### src/rtl/cmd_stream_arbiter.sv
// rtl/cmd_stream_arbiter.sv - round-robin arbiter sharing one command byte stream between host sources
// A grant is held for one whole command whose length comes from its opcode byte.
module cmd_stream_arbiter #(
  parameter int NUM_SRC            = 2,
  parameter int TRIANGLE_CMD_BYTES = 37,
  parameter int SCENE_CMD_BYTES    = 26,
  localparam int GW                = (NUM_SRC > 1) ? $clog2(NUM_SRC) : 1
) (
  input  logic                 clk,
  input  logic                 rstn,
  input  logic [NUM_SRC-1:0]   src_valid,
  output logic [NUM_SRC-1:0]   src_ready,
  input  logic [8*NUM_SRC-1:0] src_data,
  output logic                 out_valid,
  input  logic                 out_ready,
  output logic [7:0]           out_data,
  output logic [GW-1:0]        grant_id,
  output logic                 busy,
  output logic [15:0]          cmd_count
);

  if (NUM_SRC < 2 || NUM_SRC > 8) begin : g_bad_num_src
    $error("cmd_stream_arbiter: NUM_SRC must be within 2..8");
  end
  if (TRIANGLE_CMD_BYTES < 1 || TRIANGLE_CMD_BYTES > 255) begin : g_bad_tri_len
    $error("cmd_stream_arbiter: TRIANGLE_CMD_BYTES must be within 1..255");
  end
  if (SCENE_CMD_BYTES < 1 || SCENE_CMD_BYTES > 255) begin : g_bad_scene_len
    $error("cmd_stream_arbiter: SCENE_CMD_BYTES must be within 1..255");
  end

  localparam logic [7:0] TRI_LEN   = 8'(TRIANGLE_CMD_BYTES);
  localparam logic [7:0] SCENE_LEN = 8'(SCENE_CMD_BYTES);

  typedef enum logic {
    IDLE    = 1'b0,
    FORWARD = 1'b1
  } state_t;

  state_t         state;
  logic [GW-1:0]  rr_ptr;
  logic [7:0]     bytes_left;
  logic           first_byte;

  logic [7:0]     src_byte [NUM_SRC];
  logic [GW-1:0]  pick;
  logic [GW-1:0]  scan_idx;
  logic           pick_found;
  logic           xfer;
  logic           last_byte;

  function automatic logic [7:0] cmd_len(input logic [7:0] opcode);
    case (opcode)
      8'hA0:   return 8'd2;
      8'hA1:   return TRI_LEN;
      8'hB0:   return SCENE_LEN;
      default: return 8'd1;
    endcase
  endfunction

  function automatic logic [GW-1:0] next_src(input logic [GW-1:0] v);
    if (v == GW'(NUM_SRC - 1)) return '0;
    else                       return v + 1'b1;
  endfunction

  always_comb begin
    for (int i = 0; i < NUM_SRC; i++) begin
      src_byte[i] = src_data[8*i +: 8];
    end
  end

  // First requester at or after rr_ptr, wrapping modulo NUM_SRC.
  always_comb begin
    pick       = rr_ptr;
    scan_idx   = rr_ptr;
    pick_found = 1'b0;
    for (int i = 0; i < NUM_SRC; i++) begin
      scan_idx = GW'((int'(rr_ptr) + i) % NUM_SRC);
      if (!pick_found && src_valid[scan_idx]) begin
        pick_found = 1'b1;
        pick       = scan_idx;
      end
    end
  end

  // Zero-latency pass-through of the granted source while forwarding.
  always_comb begin
    src_ready = '0;
    out_valid = 1'b0;
    out_data  = 8'h00;
    if (state == FORWARD) begin
      out_valid           = src_valid[grant_id];
      out_data            = src_byte[grant_id];
      src_ready[grant_id] = out_ready;
    end
  end

  assign xfer      = out_valid && out_ready;
  assign last_byte = xfer && (first_byte ? (cmd_len(out_data) == 8'd1)
                                         : (bytes_left == 8'd1));
  assign busy      = (state == FORWARD);

  always_ff @(posedge clk or negedge rstn) begin
    if (!rstn) begin
      state      <= IDLE;
      rr_ptr     <= '0;
      grant_id   <= '0;
      bytes_left <= 8'd0;
      first_byte <= 1'b1;
      cmd_count  <= 16'd0;
    end else begin
      case (state)
        IDLE: begin
          if (pick_found) begin
            grant_id   <= pick;
            first_byte <= 1'b1;
            state      <= FORWARD;
          end
        end
        FORWARD: begin
          if (xfer) begin
            if (first_byte) begin
              bytes_left <= cmd_len(out_data) - 8'd1;
              first_byte <= 1'b0;
            end else begin
              bytes_left <= bytes_left - 8'd1;
            end
            if (last_byte) begin
              state     <= IDLE;
              rr_ptr    <= next_src(grant_id);
              grant_id  <= '0;
              cmd_count <= cmd_count + 16'd1;
            end
          end
        end
        default: state <= IDLE;
      endcase
    end
  end

endmodule

### config.mk
export PLATFORM = ihp-sg13g2
export DESIGN_NAME = cmd_stream_arbiter
export DESIGN_NICKNAME = d
export VERILOG_FILES = /design/src/rtl/cmd_stream_arbiter.sv
export SDC_FILE = /design/constraint.sdc
export NUM_CORES = 1
export LEC_CHECK = 0
export ABC_AREA = 1
export BUFFER_PORTS_ARGS = -buffer_cell sg13g2_buf_2
export CAP_MARGIN = 10
export CORE_UTILIZATION = 53
export DETAILED_ROUTE_END_ITERATION = 7
export GPL_TIMING_DRIVEN = 0
export PLACE_DENSITY = 0.81
export RECOVER_POWER = 25
export SLEW_MARGIN = 20
export SYNTH_ARGS = -nofsm -noshare
export SYNTH_HDL_FRONTEND = slang
export SYNTH_SLANG_ARGS = --single-unit
### constraint.sdc
create_clock -name clk -period 1.5 [get_ports clk]
set_input_delay 0.075 -clock clk [delete_from_list [all_inputs] [get_ports clk]]
set_output_delay 0.075 -clock clk [all_outputs]
set_load 0.1 [all_outputs]
# == Word level (Yosys, flattened, before mapping) ==
# Index checks and enable logic that the tools add are counted.
# word_totals
elab_cells,71
register_bits,28
in_bits,21
out_inout_bits,29
# classes
reduce_logical,9
mux,35
eq_ne,8
addsub,5
n_bitwise,3
magnitude_cmp,5
# op_table
cell,n
8-bit two-way mux,8
"8-bit == test, second input constant",3
1-bit two-way mux,21
6-bit one-hot mux with 3 select lines,1
"16-bit by 1-bit adder with 16-bit output, second input constant",1
"8-bit by 1-bit == test with 1-bit output, second input constant",2
"8-bit by 1-bit subtractor with 8-bit output, second input constant",2
"1-bit by 2-bit less-than comparator with 1-bit output, second input constant",3
1-bit one-hot mux with 2 select lines,3
3-bit AND reduction,2
1-bit logical AND,4
"2-bit by 1-bit != test with 1-bit output, second input constant",2
2-bit AND reduction,2
"1-bit adder, second input constant",2
2-bit AND,1
"2-bit greater-or-equal comparator, second input constant",1
2-bit two-way mux,1
"2-bit != test, second input constant",1
1-bit NOT with 2-bit output,1
1-bit demux with 1-bit select,1
"1-bit greater-or-equal comparator, second input constant",1
1-bit logical NOT,1
1-bit NOT,1

# == Longest topological paths before layout ==
# Gate-level depths: netlist (run 1).
# depth
depth_word,13
mapped_depth,15

# == Worst setup path before layout (run 1) ==
# No wires, ideal clock.
# synth_timing
kind,register to register
from,reg state (netlist: busy)
to,reg cmd_count[7]
required_ns,1.374
path_slack_ns,-0.871
t_arrival_ns,2.245
stages_incl_launch_ff,10
cell_sequence,dfrbpq_1 > buf_8 > nand2_2 > o21ai_1 > nand2_2 > inv_1 > nand2_2 > buf_8 > nor2_1 > xnor2_1
# synth_between
elab_cells_between_ends,11
# synth_rtl
element,line_no,rtl
"start, declared",40,state_t state;
"start signal, assigned",105,state <= IDLE;
"start signal, assigned",117,state <= FORWARD;
"start signal, assigned",129,state <= IDLE;
1-bit two-way mux (*),91,if (state == FORWARD) begin
via out_valid,14,"output logic out_valid,"
1-bit logical AND (*),98,assign xfer = out_valid && out_ready;
1-bit logical AND,99,assign last_byte = xfer && (first_byte ? (cmd_len(out_data) == 8'd1)
3-bit AND reduction (no source line) (*),n/a,
"end signal, assigned",132,cmd_count <= cmd_count + 16'd1;
"end, declared",19,output logic [15:0] cmd_count
# Mark *: on every way through the listed nets, which the timed path passes. The rest lies on a longest branch.
# A chain may end at the register's enable or synchronous reset.

# == Worst setup path in the final report (run 1) ==
# layout_timing
from,reg state (netlist: busy)
to,reg cmd_count[7]
# layout_between
elab_chain_cells,7
elab_cells_between_ends,11
# layout_rtl
element,line_no,rtl
8-bit two-way mux,91,
8-bit == test,53,case (opcode)
6-bit one-hot mux with 3 select lines,53,
8-bit by 1-bit == test with 1-bit output,99,
1-bit two-way mux,99,
1-bit logical AND,99,
3-bit AND reduction (no source line) (*),n/a,
# Every way passes the cells marked *; elsewhere a longest branch is shown, timed or not.

==> results of run 1 <==
[registers in the layout, indices dropped and copies added, names as in the netlist]
register / flops
busy: 1
grant_id: 1
first_byte: 1
bytes_left: 8
cmd_count: 16
rr_ptr: 1
[how the worst min path moves through the flow]
stage,endpoint,slack (ps),cells past startpoint,start
floorplan,bytes_left[0],170,0,rstn
global placement,cmd_count[15],270,1,cmd_count[15]
detailed placement,cmd_count[9],280,1,cmd_count[9]
CTS,grant_id,160,5,src_valid[1]
global route,grant_id,200,5,src_valid[1]
finish,grant_id,160,5,src_valid[1]
[per-layer routing]
| metal | wire length [microns] | share of wire (%) |
|---|---|---|
| Metal4 | 53 | 0.99 |
| Metal2 | 3400 | 63 |
| Metal3 | 1920 | 36 |
| Metal5 | 0 | 0 |
[logic make-up (layout without fill, tap and decap cells)]
kind of cell	Yosys count	in the layout	synth area share [%]
xor+xnor	18	18	8.94
simple gates	99	99	28.9
buf+inv	34	106	7.76
compound gates	23	23	7.51
flops	28	28	46.9
[worst register-to-register path, stage delays in order (launching register included)]
cell and delay (ps):
dfrbpq_2 220, buf_16 90, nand2_2 110, nor2b_1 100, nor2_2 60, nand2_2 40
nor2_2 40, nand2_2 40, nand3_1 120, nand2_1 70, nand2_2 70, buf_8 90
buf_1 90, nor2_2 60, xnor2_1 90
[power groups by stage]
stage	logic, uW	clock network (uW)	registers, uW
floorplan	1030	0	1740
global placement	1660	0	1450
detailed placement	1680	0	1450
CTS	1700	307	1440
global route	1910	337	1460
finish	1780	303	1440
[synthesized netlist by cell type]
cell type / instances
nand3b_1: 1
nand2_1: 25
nand3_1: 12
inv_1: 29
nor2_2: 8
nor2b_2: 1
nand2_2: 9
nor2b_1: 10
buf_8: 2
xor2_1: 4
buf_1: 1
a21oi_2: 1
and2_1: 1
o21ai_1: 11
a21oi_1: 8
xnor2_1: 14
nor4_1: 1
nor2_1: 28
nand4_1: 1
inv_2: 2
dfrbpq_1: 28
a22oi_1: 3
nor3_1: 2
[through the flow]
step | util, % | std cells
2_1_floorplan | - | 202
3_3_place_gp | 63.7 | 251
3_5_place_dp | 64.7 | 258
4_1_cts | 67.1 | 268
5_1_grt | 69.3 | 274
6_report | 69.3 | 274
[timing repair]
action,4_1_cts,5_1_grt
setup buffers,2,7
cloned,0,0
gates resized for setup,5,13
endpoints found under the setup margin,16,21
pin swaps,3,9
[cell type report]
cell class                      count  area (sq um)  share of cell area (%)
Buffer                              2          30.8                   0.838
Clock buffer                        8          94.3                    2.56
Inverter                           31           174                    4.73
Multi-Input combinational cell    140          1370                    37.1
Sequential cell                    28          1380                    37.4
Timing Repair Buffer               65           637                    17.3
==> impl_metrics.py, run 1 <==
metrics = {
    "timing": {
        "drv_fanout": 0,
        "skew_ps": 6.49,
        "max_freq_mhz": 717,
        "tightest_slew_ps": 224,
        "timing.final.ws_setup_ps": 105,
        "report.final.slew_viol_count": 0,
        "period_share_pct": 93.0,
        "setup_viol": 0,
        "period_minus_slack_ps": 1400,
        "whs_ps": 162,
        "slew_headroom_pct": 91.1,
        "timing_hold_violations_final": 0,
        "fin_setup_tns_ps": 0,
    },
    "floorplan": {
        "die_w_microns": 109,
        "taps": 0,
        "initial_core_util_pct": 55.1,
        "core_sq_mm": 0.00531,
        "rows": 19,
        "ios": 50,
        "die_area_sq_mm": 0.0119,
        "die_h_microns": 109,
    },
    "worst_setup_path": {
        "cp_cell_sequence": "buf_16, nand2_2, nor2b_1, nor2_2, nand2_2, nor2_2, nand2_2, nand3_1, nand2_1, nand2_2, buf_8, buf_1, nor2_2, xnor2_1",
        "crit_family": "simple AND/OR/NAND/NOR gates",
        "r2r_start": "busy",
        "worstPathRequired_ps": 1580,
        "cp-end-kind": "register",
        "cpMostUsedCell": "nand2_2",
        "max_stage_delay_ps": 220,
        "setup.worst_path.start": "busy",
        "rrSetupSlack_ps": 100,
        "slowest_stage": "dfrbpq_2",
        "arrival_ps": 1470,
        "r2r_cells": 14,
        "crit_path_end": "cmd_count[7]",
        "path_buf_inv": 3,
        "worstSetupPathType": "register to register",
        "critPathLaunchType": "register",
        "path_max_fanout": 8,
        "r2r_end": "cmd_count[7]",
        "path_depth": 14,
    },
    "power": {
        "power.total_uw": 3520,
        "p_per_area_mw_per_mm2": 956,
        "p_int_uw": 1920,
        "p_leak_uw": 0.120,
        "p_comb_share_pct": 50.6,
        "ir_worst_vdd_mv": 9.88,
        "pwr-share-clk_pct": 8.6,
        "switchingPower_uw": 1600,
        "seq_power_share_pct": 40.8,
        "swShare_pct": 45.4,
    },
    "placement": {
        "place_ws_ps": -252,
        "dpl_cell_area_sq_mm": 0.00343,
        "port_buffers": 49,
        "hpwl_microns": 4360,
        "place.gp.congestion": 0.467,
    },
    "cells_and_area": {
        "final_cell_mix": "buf_2 (49), inv_1 (28), dfrbpq_1 (25)",
        "area_growth_pct": 25.9,
        "nFillCells": 282,
        "final_common_cell": "buf_2",
        "finalInstanceArea_sq_mm": 0.00368,
        "nets": 294,
        "antenna_cells": 0,
        "drive_gt1_share_pct": 33.9,
    },
    "clock_network": {
        "ctsHoldBuffers": 0,
        "clkSlewWorstSetupHoldPaths_ps": 50,
        "numCtsBuffers": 5,
        "ctsLongestPathBuffers": 2,
        "clk_latency_ps": 200,
        "h-tree-depth": 2,
        "root_buffer": "buf_4",
        "clock-sinks": 28,
        "tritoncts": "built",
    },
    "global_routing": {
        "gr-total-overflow": 0,
        "grt_pass1_vias": 1417,
        "grtUsagemetal3_pct": 8.17,
        "antenna_found_initial": 0,
        "grt_busiest_layer": "Metal2",
        "grtUsageTotal_pct": 6.35,
        "grt_pass1_wl_microns": 8680,
        "grt_start_max_net_pins": 9,
        "grt_use_metal4_pct": 0,
        "metal2_usage_pct": 18.7,
    },
    "yosys": {
        "syn_area_sq_mm": 0.00292,
        "ys_seq_area_share_pct": 46.9,
        "yosys-top-cells-area": "dfrbpq_1 (47%), nor2_1 (7.0%), xnor2_1 (7.0%)",
        "ys_ff_latch": 28,
        "postSynthAreaPerCell_sq_um": 14.5,
        "synth_top_area_share_pct": 46.9,
        "ys.warnings.count": 1,
        "netlist_instances": 202,
        "yosysUniqueCellTypes": 23,
        "synth_nets": 223,
        "synth_top_cell_by_area": "dfrbpq_1",
    },
    "routing": {
        "num_vias": 1413,
        "drtIter0Drc": 65,
        "viasPerCell": 5.16,
        "drt_pre_antenna_iters": 4,
        "wire_per_inst_microns": 19.6,
        "drc_errors": 0,
        "finalWirelength_microns": 5370,
        "drtAntennaViolNets": 0,
    },
    "outcome": {
        "outcome": "complete, no violations",
    },
    "min_path": {
        "hold_class": "primary input to register",
    },
    "flow_run": {
        "cap_violations": 0,
    },
}
(Power assumes the default switching activity.)
==> run 2: changes to the inputs <==
Settings changed: CORE_UTILIZATION 53 to 50, PLACE_DENSITY 0.81 to 0.77.
==> impl_metrics.py, run 2 (same netlist as run 1, synthesis figures left out) <==
metrics = {
    "cells_and_area": {
        "area_growth_pct": 28.1,
        "top_register": "cmd_count",
        "final_common_cell": "buf_2",
        "antenna_cells": 0,
        "drive_gt1_share_pct": 36.5,
        "largest_register_ffs": 16,
        "final_util_pct": 68.8,
        "ff_latch_area_sq_mm": 0.00138,
        "nets": 302,
        "multi_input_area_sq_mm": 0.00139,
        "final_cell_mix": "buf_2 (51), inv_1 (28), buf_1 (24), dfrbpq_1 (24), nand2_1 (23)",
        "nFillCells": 268,
        "reg.largest.list": "cmd_count x16, bytes_left x8",
    },
    "timing": {
        "period_minus_slack_ps": 1420,
        "max_freq_mhz": 707,
        "period_share_pct": 94.3,
        "fin_setup_tns_ps": 0,
        "tightest_slew_ps": 242,
        "skew_ps": 6.86,
        "slew_headroom_pct": 90.4,
        "timing.final.ws_setup_ps": 84.9,
        "setup_viol": 0,
        "drv_fanout": 0,
        "whs_ps": 170,
        "rsz0062_at_grt": "true",
        "report.final.slew_viol_count": 0,
        "timing_hold_violations_final": 0,
    },
    "floorplan": {
        "die_w_microns": 111,
        "die_h_microns": 111,
        "core_sq_mm": 0.00545,
        "ios": 50,
        "taps": 0,
        "initial_core_util_pct": 53.7,
        "die_area_sq_mm": 0.0124,
        "rows": 19,
    },
    "routing": {
        "viasPerCell": 5.26,
        "wire_per_inst_microns": 21.3,
        "drt_pre_antenna_iters": 4,
        "drtAntennaViolNets": 0,
        "drc_errors": 0,
        "drtIter0Drc": 89,
        "finalWirelength_microns": 6000,
        "num_vias": 1483,
    },
    "worst_setup_path": {
        "crit_family": "buffers and inverters",
        "max_stage_delay_ps": 220,
        "arrival_ps": 1480,
        "path_buf_inv": 5,
        "slowest_stage": "dfrbpq_2",
        "critPathLaunchType": "register",
        "worstPathRequired_ps": 1560,
        "cp-end-kind": "register",
        "path_max_fanout": 8,
        "worstSetupPathType": "register to register",
        "cp_cell_sequence": "buf_16, nand2_2, buf_1, o21ai_1, nand2_2, inv_2, nand2_2, buf_8, buf_8, nor2_2, xnor2_1",
        "cpMostUsedCell": "nand2_2",
    },
    "global_routing": {
        "antenna_found_initial": 0,
        "grt_pass1_vias": 1492,
        "gr-total-overflow": 0,
        "grtUsageTotal_pct": 6.63,
        "grt_pass1_wl_microns": 9180,
        "grt_start_max_net_pins": 9,
    },
    "placement": {
        "port_buffers": 49,
        "place_ws_ps": -321,
        "hpwl_microns": 4580,
        "place.gp.congestion": 0.467,
    },
    "outcome": {
        "outcome": "complete, no violations",
    },
    "clock_network": {
        "numCtsBuffers": 5,
        "clkSlewWorstSetupHoldPaths_ps": 50,
        "ctsHoldBuffers": 0,
        "tritoncts": "built",
        "ctsLongestPathBuffers": 2,
        "h-tree-depth": 2,
        "clock-sinks": 28,
        "clk_latency_ps": 200,
        "root_buffer": "buf_4",
    },
    "power": {
        "ir_worst_vdd_mv": 20.4,
        "switchingPower_uw": 1650,
        "p_comb_share_pct": 51.4,
        "power.total_uw": 3590,
        "pwr-share-clk_pct": 8.4,
        "p_per_area_mw_per_mm2": 960,
        "p_leak_uw": 0.129,
        "seq_power_share_pct": 40.1,
        "p_int_uw": 1950,
        "swShare_pct": 45.9,
    },
    "min_path": {
        "hold_class": "primary input to register",
    },
    "flow_run": {
        "cap_violations": 0,
    },
}
==> run 2: path summary, 6_finish.rpt <==
kind | startpoint | to | slack, ps | depth (start not counted)
worst max-delay path | busy | cmd_count[3] | 80 | 11
worst min-delay path | out_ready | bytes_left[2] | 170 | 4
worst max register to register | busy | cmd_count[3] | 80 | 11
worst min register to register | cmd_count[15] | cmd_count[15] | 280 | 1
max in group asynchronous | rstn | bytes_left[5] | 850 | 3
min in group asynchronous | rstn | cmd_count[7] | 260 | 2
==> run 2: final cells by class <==
type | count | area share (%)
Timing Repair Buffer | 73 | 18.1
Multi-Input combinational cell | 140 | 37.1
Inverter | 31 | 4.65
Buffer | 2 | 0.824
Clock buffer | 8 | 2.52
Sequential cell | 28 | 36.8
==> run 2: layer usage <==
metal   track usage [%]  wire, microns  vias to the layer above  part of all wire, %
Metal2             18.8           3710                      640                   62
Metal5                0              0                        -                    0
Metal1                -              -                      807                    -
Metal3             8.82           2140                       36                   36
Metal4            0.193            152                        0                  2.5
==> run 2: worst register-to-register path: stages, from the launching register on <==
cell,delay [ps]
dfrbpq_2,220
buf_16,90
nand2_2,130
buf_1,110
o21ai_1,150
nand2_2,100
inv_2,70
nand2_2,90
buf_8,100
buf_8,90
nor2_2,70
xnor2_1,100
==> run 2: timing repair <==
item / 4_1_cts / 5_1_grt
setup endpoints to repair: 20 / 21
resized for setup: 6 / 21
setup buffers: 7 / 11
pin swaps: 5 / 12
==> run 2: power groups by stage <==
stage	clock [uW]	sequential [uW]	combinational, uW
final	304	1440	1850
after global routing	337	1460	1960
after CTS	309	1440	1740
after detailed placement	0	1450	1690
after global placement	0	1450	1660
after floorplan	0	1740	1030
==> run 2: stage by stage <==
| stage | std cells | area [sq um] |
|---|---|---|
| after CTS | 273 | 3610 |
| after global placement | 251 | 3380 |
| final | 282 | 3740 |
| after global routing | 282 | 3740 |
| after detailed placement | 258 | 3430 |
| after floorplan | 202 | 2940 |
==> run 3: changes to the inputs <==
Settings changed: CORE_UTILIZATION 50 to 48, GPL_ROUTABILITY_DRIVEN from default to 0, PLACE_DENSITY 0.77 to 0.78.
Clock period 1.5 ns to 1.3 ns, I/O delays scaled along.
==> impl_metrics.py, run 3 (same netlist as run 1, synthesis figures left out) <==
metrics = {
    "floorplan": {
        "initial_core_util_pct": 49.7,
        "die_h_microns": 113,
        "ios": 50,
        "taps": 0,
        "die_area_sq_mm": 0.0128,
        "core_sq_mm": 0.00588,
        "rows": 20,
        "die_w_microns": 113,
    },
    "min_path": {
        "hold_class": "primary input to register",
        "hold_depth": 5,
    },
    "worst_setup_path": {
        "critPathLaunchType": "register",
        "path_depth": 15,
        "arrival_ps": 1500,
        "cp_cell_sequence": "buf_1, nor2_2, nand2_1, nand2_1, nand2_1, nor2_2, nand2_2, nand3_1, nand2_1, nand2_2, buf_8, buf_16, nor2_2, buf_1, nor2_1",
        "crit_family": "simple AND/OR/NAND/NOR gates",
        "setup.worst_path.start": "grant_id",
        "r2r_start": "grant_id",
        "path_max_fanout": 8,
        "max_stage_delay_ps": 230,
        "worstSetupPathType": "register to register",
        "worstPathRequired_ps": 1390,
        "r2r_end": "cmd_count[2]",
        "path_buf_inv": 4,
        "cpMostUsedCell": "nand2_1",
        "r2r_cells": 15,
        "crit_path_end": "cmd_count[2]",
        "rrSetupSlack_ps": -110,
        "cp-end-kind": "register",
        "slowest_stage": "dfrbpq_2",
    },
    "power": {
        "p_per_area_mw_per_mm2": 1060,
        "ir_worst_vdd_mv": 20.7,
        "p_leak_uw": 0.145,
        "power.total_uw": 4280,
    },
    "routing": {
        "num_vias": 1599,
        "drc_errors": 0,
        "drt_pre_antenna_iters": 4,
        "wire_per_inst_microns": 20.4,
        "finalWirelength_microns": 6340,
        "drtAntennaViolNets": 0,
        "drtIter0Drc": 107,
        "viasPerCell": 5.16,
    },
    "placement": {
        "hpwl_microns": 4360,
        "dp_cells": 258,
        "port_buffers": 49,
    },
    "clock_network": {
        "clk_latency_ps": 200,
        "h-tree-depth": 2,
        "root_buffer": "buf_4",
        "clkSlewWorstSetupHoldPaths_ps": 50,
        "clock-sinks": 28,
        "ctsLongestPathBuffers": 2,
        "tritoncts": "built",
        "numCtsBuffers": 5,
        "ctsHoldBuffers": 0,
    },
    "timing": {
        "rsz0062_at_grt": "true",
        "period_share_pct": 108,
        "setup_viol": 22,
        "period_minus_slack_ps": 1410,
        "slew_headroom_pct": 91.0,
        "report.final.slew_viol_count": 0,
        "max_freq_mhz": 709,
        "skew_ps": 3.39,
        "whs_ps": 154,
        "tightest_slew_ps": 226,
        "fin_setup_tns_ps": -1130,
        "drv_fanout": 0,
        "timing.final.ws_setup_ps": -110,
        "timing_hold_violations_final": 0,
    },
    "cells_and_area": {
        "multi_input_area_sq_mm": 0.00142,
        "top_register": "cmd_count",
        "nets": 330,
        "final_cell_count_no_fill": 310,
        "final_common_cell": "buf_2",
        "ff_latch_area_sq_mm": 0.00138,
        "area_growth_pct": 37.7,
        "reg.largest.list": "cmd_count x16, bytes_left x8",
        "drive_gt1_share_pct": 36.5,
        "largest_register_ffs": 16,
        "final_cell_mix": "buf_2 (51), buf_1 (50), inv_1 (28)",
        "antenna_cells": 0,
        "nFillCells": 276,
    },
    "global_routing": {
        "grt_pass1_vias": 1502,
        "grtUsageTotal_pct": 6.48,
        "gr-total-overflow": 0,
        "antenna_found_initial": 0,
        "grt_pass1_wl_microns": 9130,
        "grt_start_max_net_pins": 9,
    },
    "flow_run": {
        "cap_violations": 0,
    },
    "outcome": {
        "outcome": "finished with violations",
        "violations": "setup timing",
    },
}
run 3: layout make-up:
class / instances / share of cell area, %
sequential: 28 / 34.4
multi-input combinational: 140 / 35.2
timing repair buffer: 101 / 22.9
buffer: 2 / 0.812
clock buffer: 8 / 2.34
inverter: 31 / 4.33
run 3: worst min-delay path by stage:
stage	to	startpoint	slack, ps
after floorplan	bytes_left[0]	rstn	160
after global placement	cmd_count[15]	cmd_count[15]	270
after detailed placement	cmd_count[15]	cmd_count[15]	280
after CTS	grant_id	src_valid[1]	140
after global routing	bytes_left[2]	out_ready	180
final	grant_id	src_valid[1]	150
run 3: power breakdown:
group,total [uW],switching [uW],internal [uW]
clock network,345,177,168
logic,2260,1610,652
registers,1680,161,1510
total,4280,1950,2330
run 3: metal layers:
metal   GRT usage (%)  vias up  wire [microns]
Metal5              0        -               0
Metal4              0        0             190
Metal3           8.66       43            2150
Metal2           18.5      692            4000
Metal1              -      864               -
run 3: worst reg2reg max path: stages, from the launching register on:
cell and delay [ps]:
dfrbpq_2 230, buf_1 130, nor2_2 70, nand2_1 50, nand2_1 90, nand2_1 70, nor2_2 40, nand2_2 30
nand3_1 100, nand2_1 70, nand2_2 70, buf_8 90, buf_16 80, nor2_2 80, buf_1 80, nor2_1 30
run 3: repair_timing:
item,4_1_cts,5_1_grt
resized for setup,13,27
pin swaps,9,14
setup buffers,27,21
setup endpoints to repair,28,26
run 3: through the flow:
step	setup WS, ps	area, sq um	util [%]
global route	-225	4020	68.5
floorplan	-833	2940	-
detailed placement	-440	3430	58.4
finish	-110	4020	68.5
CTS	-56.5	3790	64.5
global placement	-68.8	3380	57.6
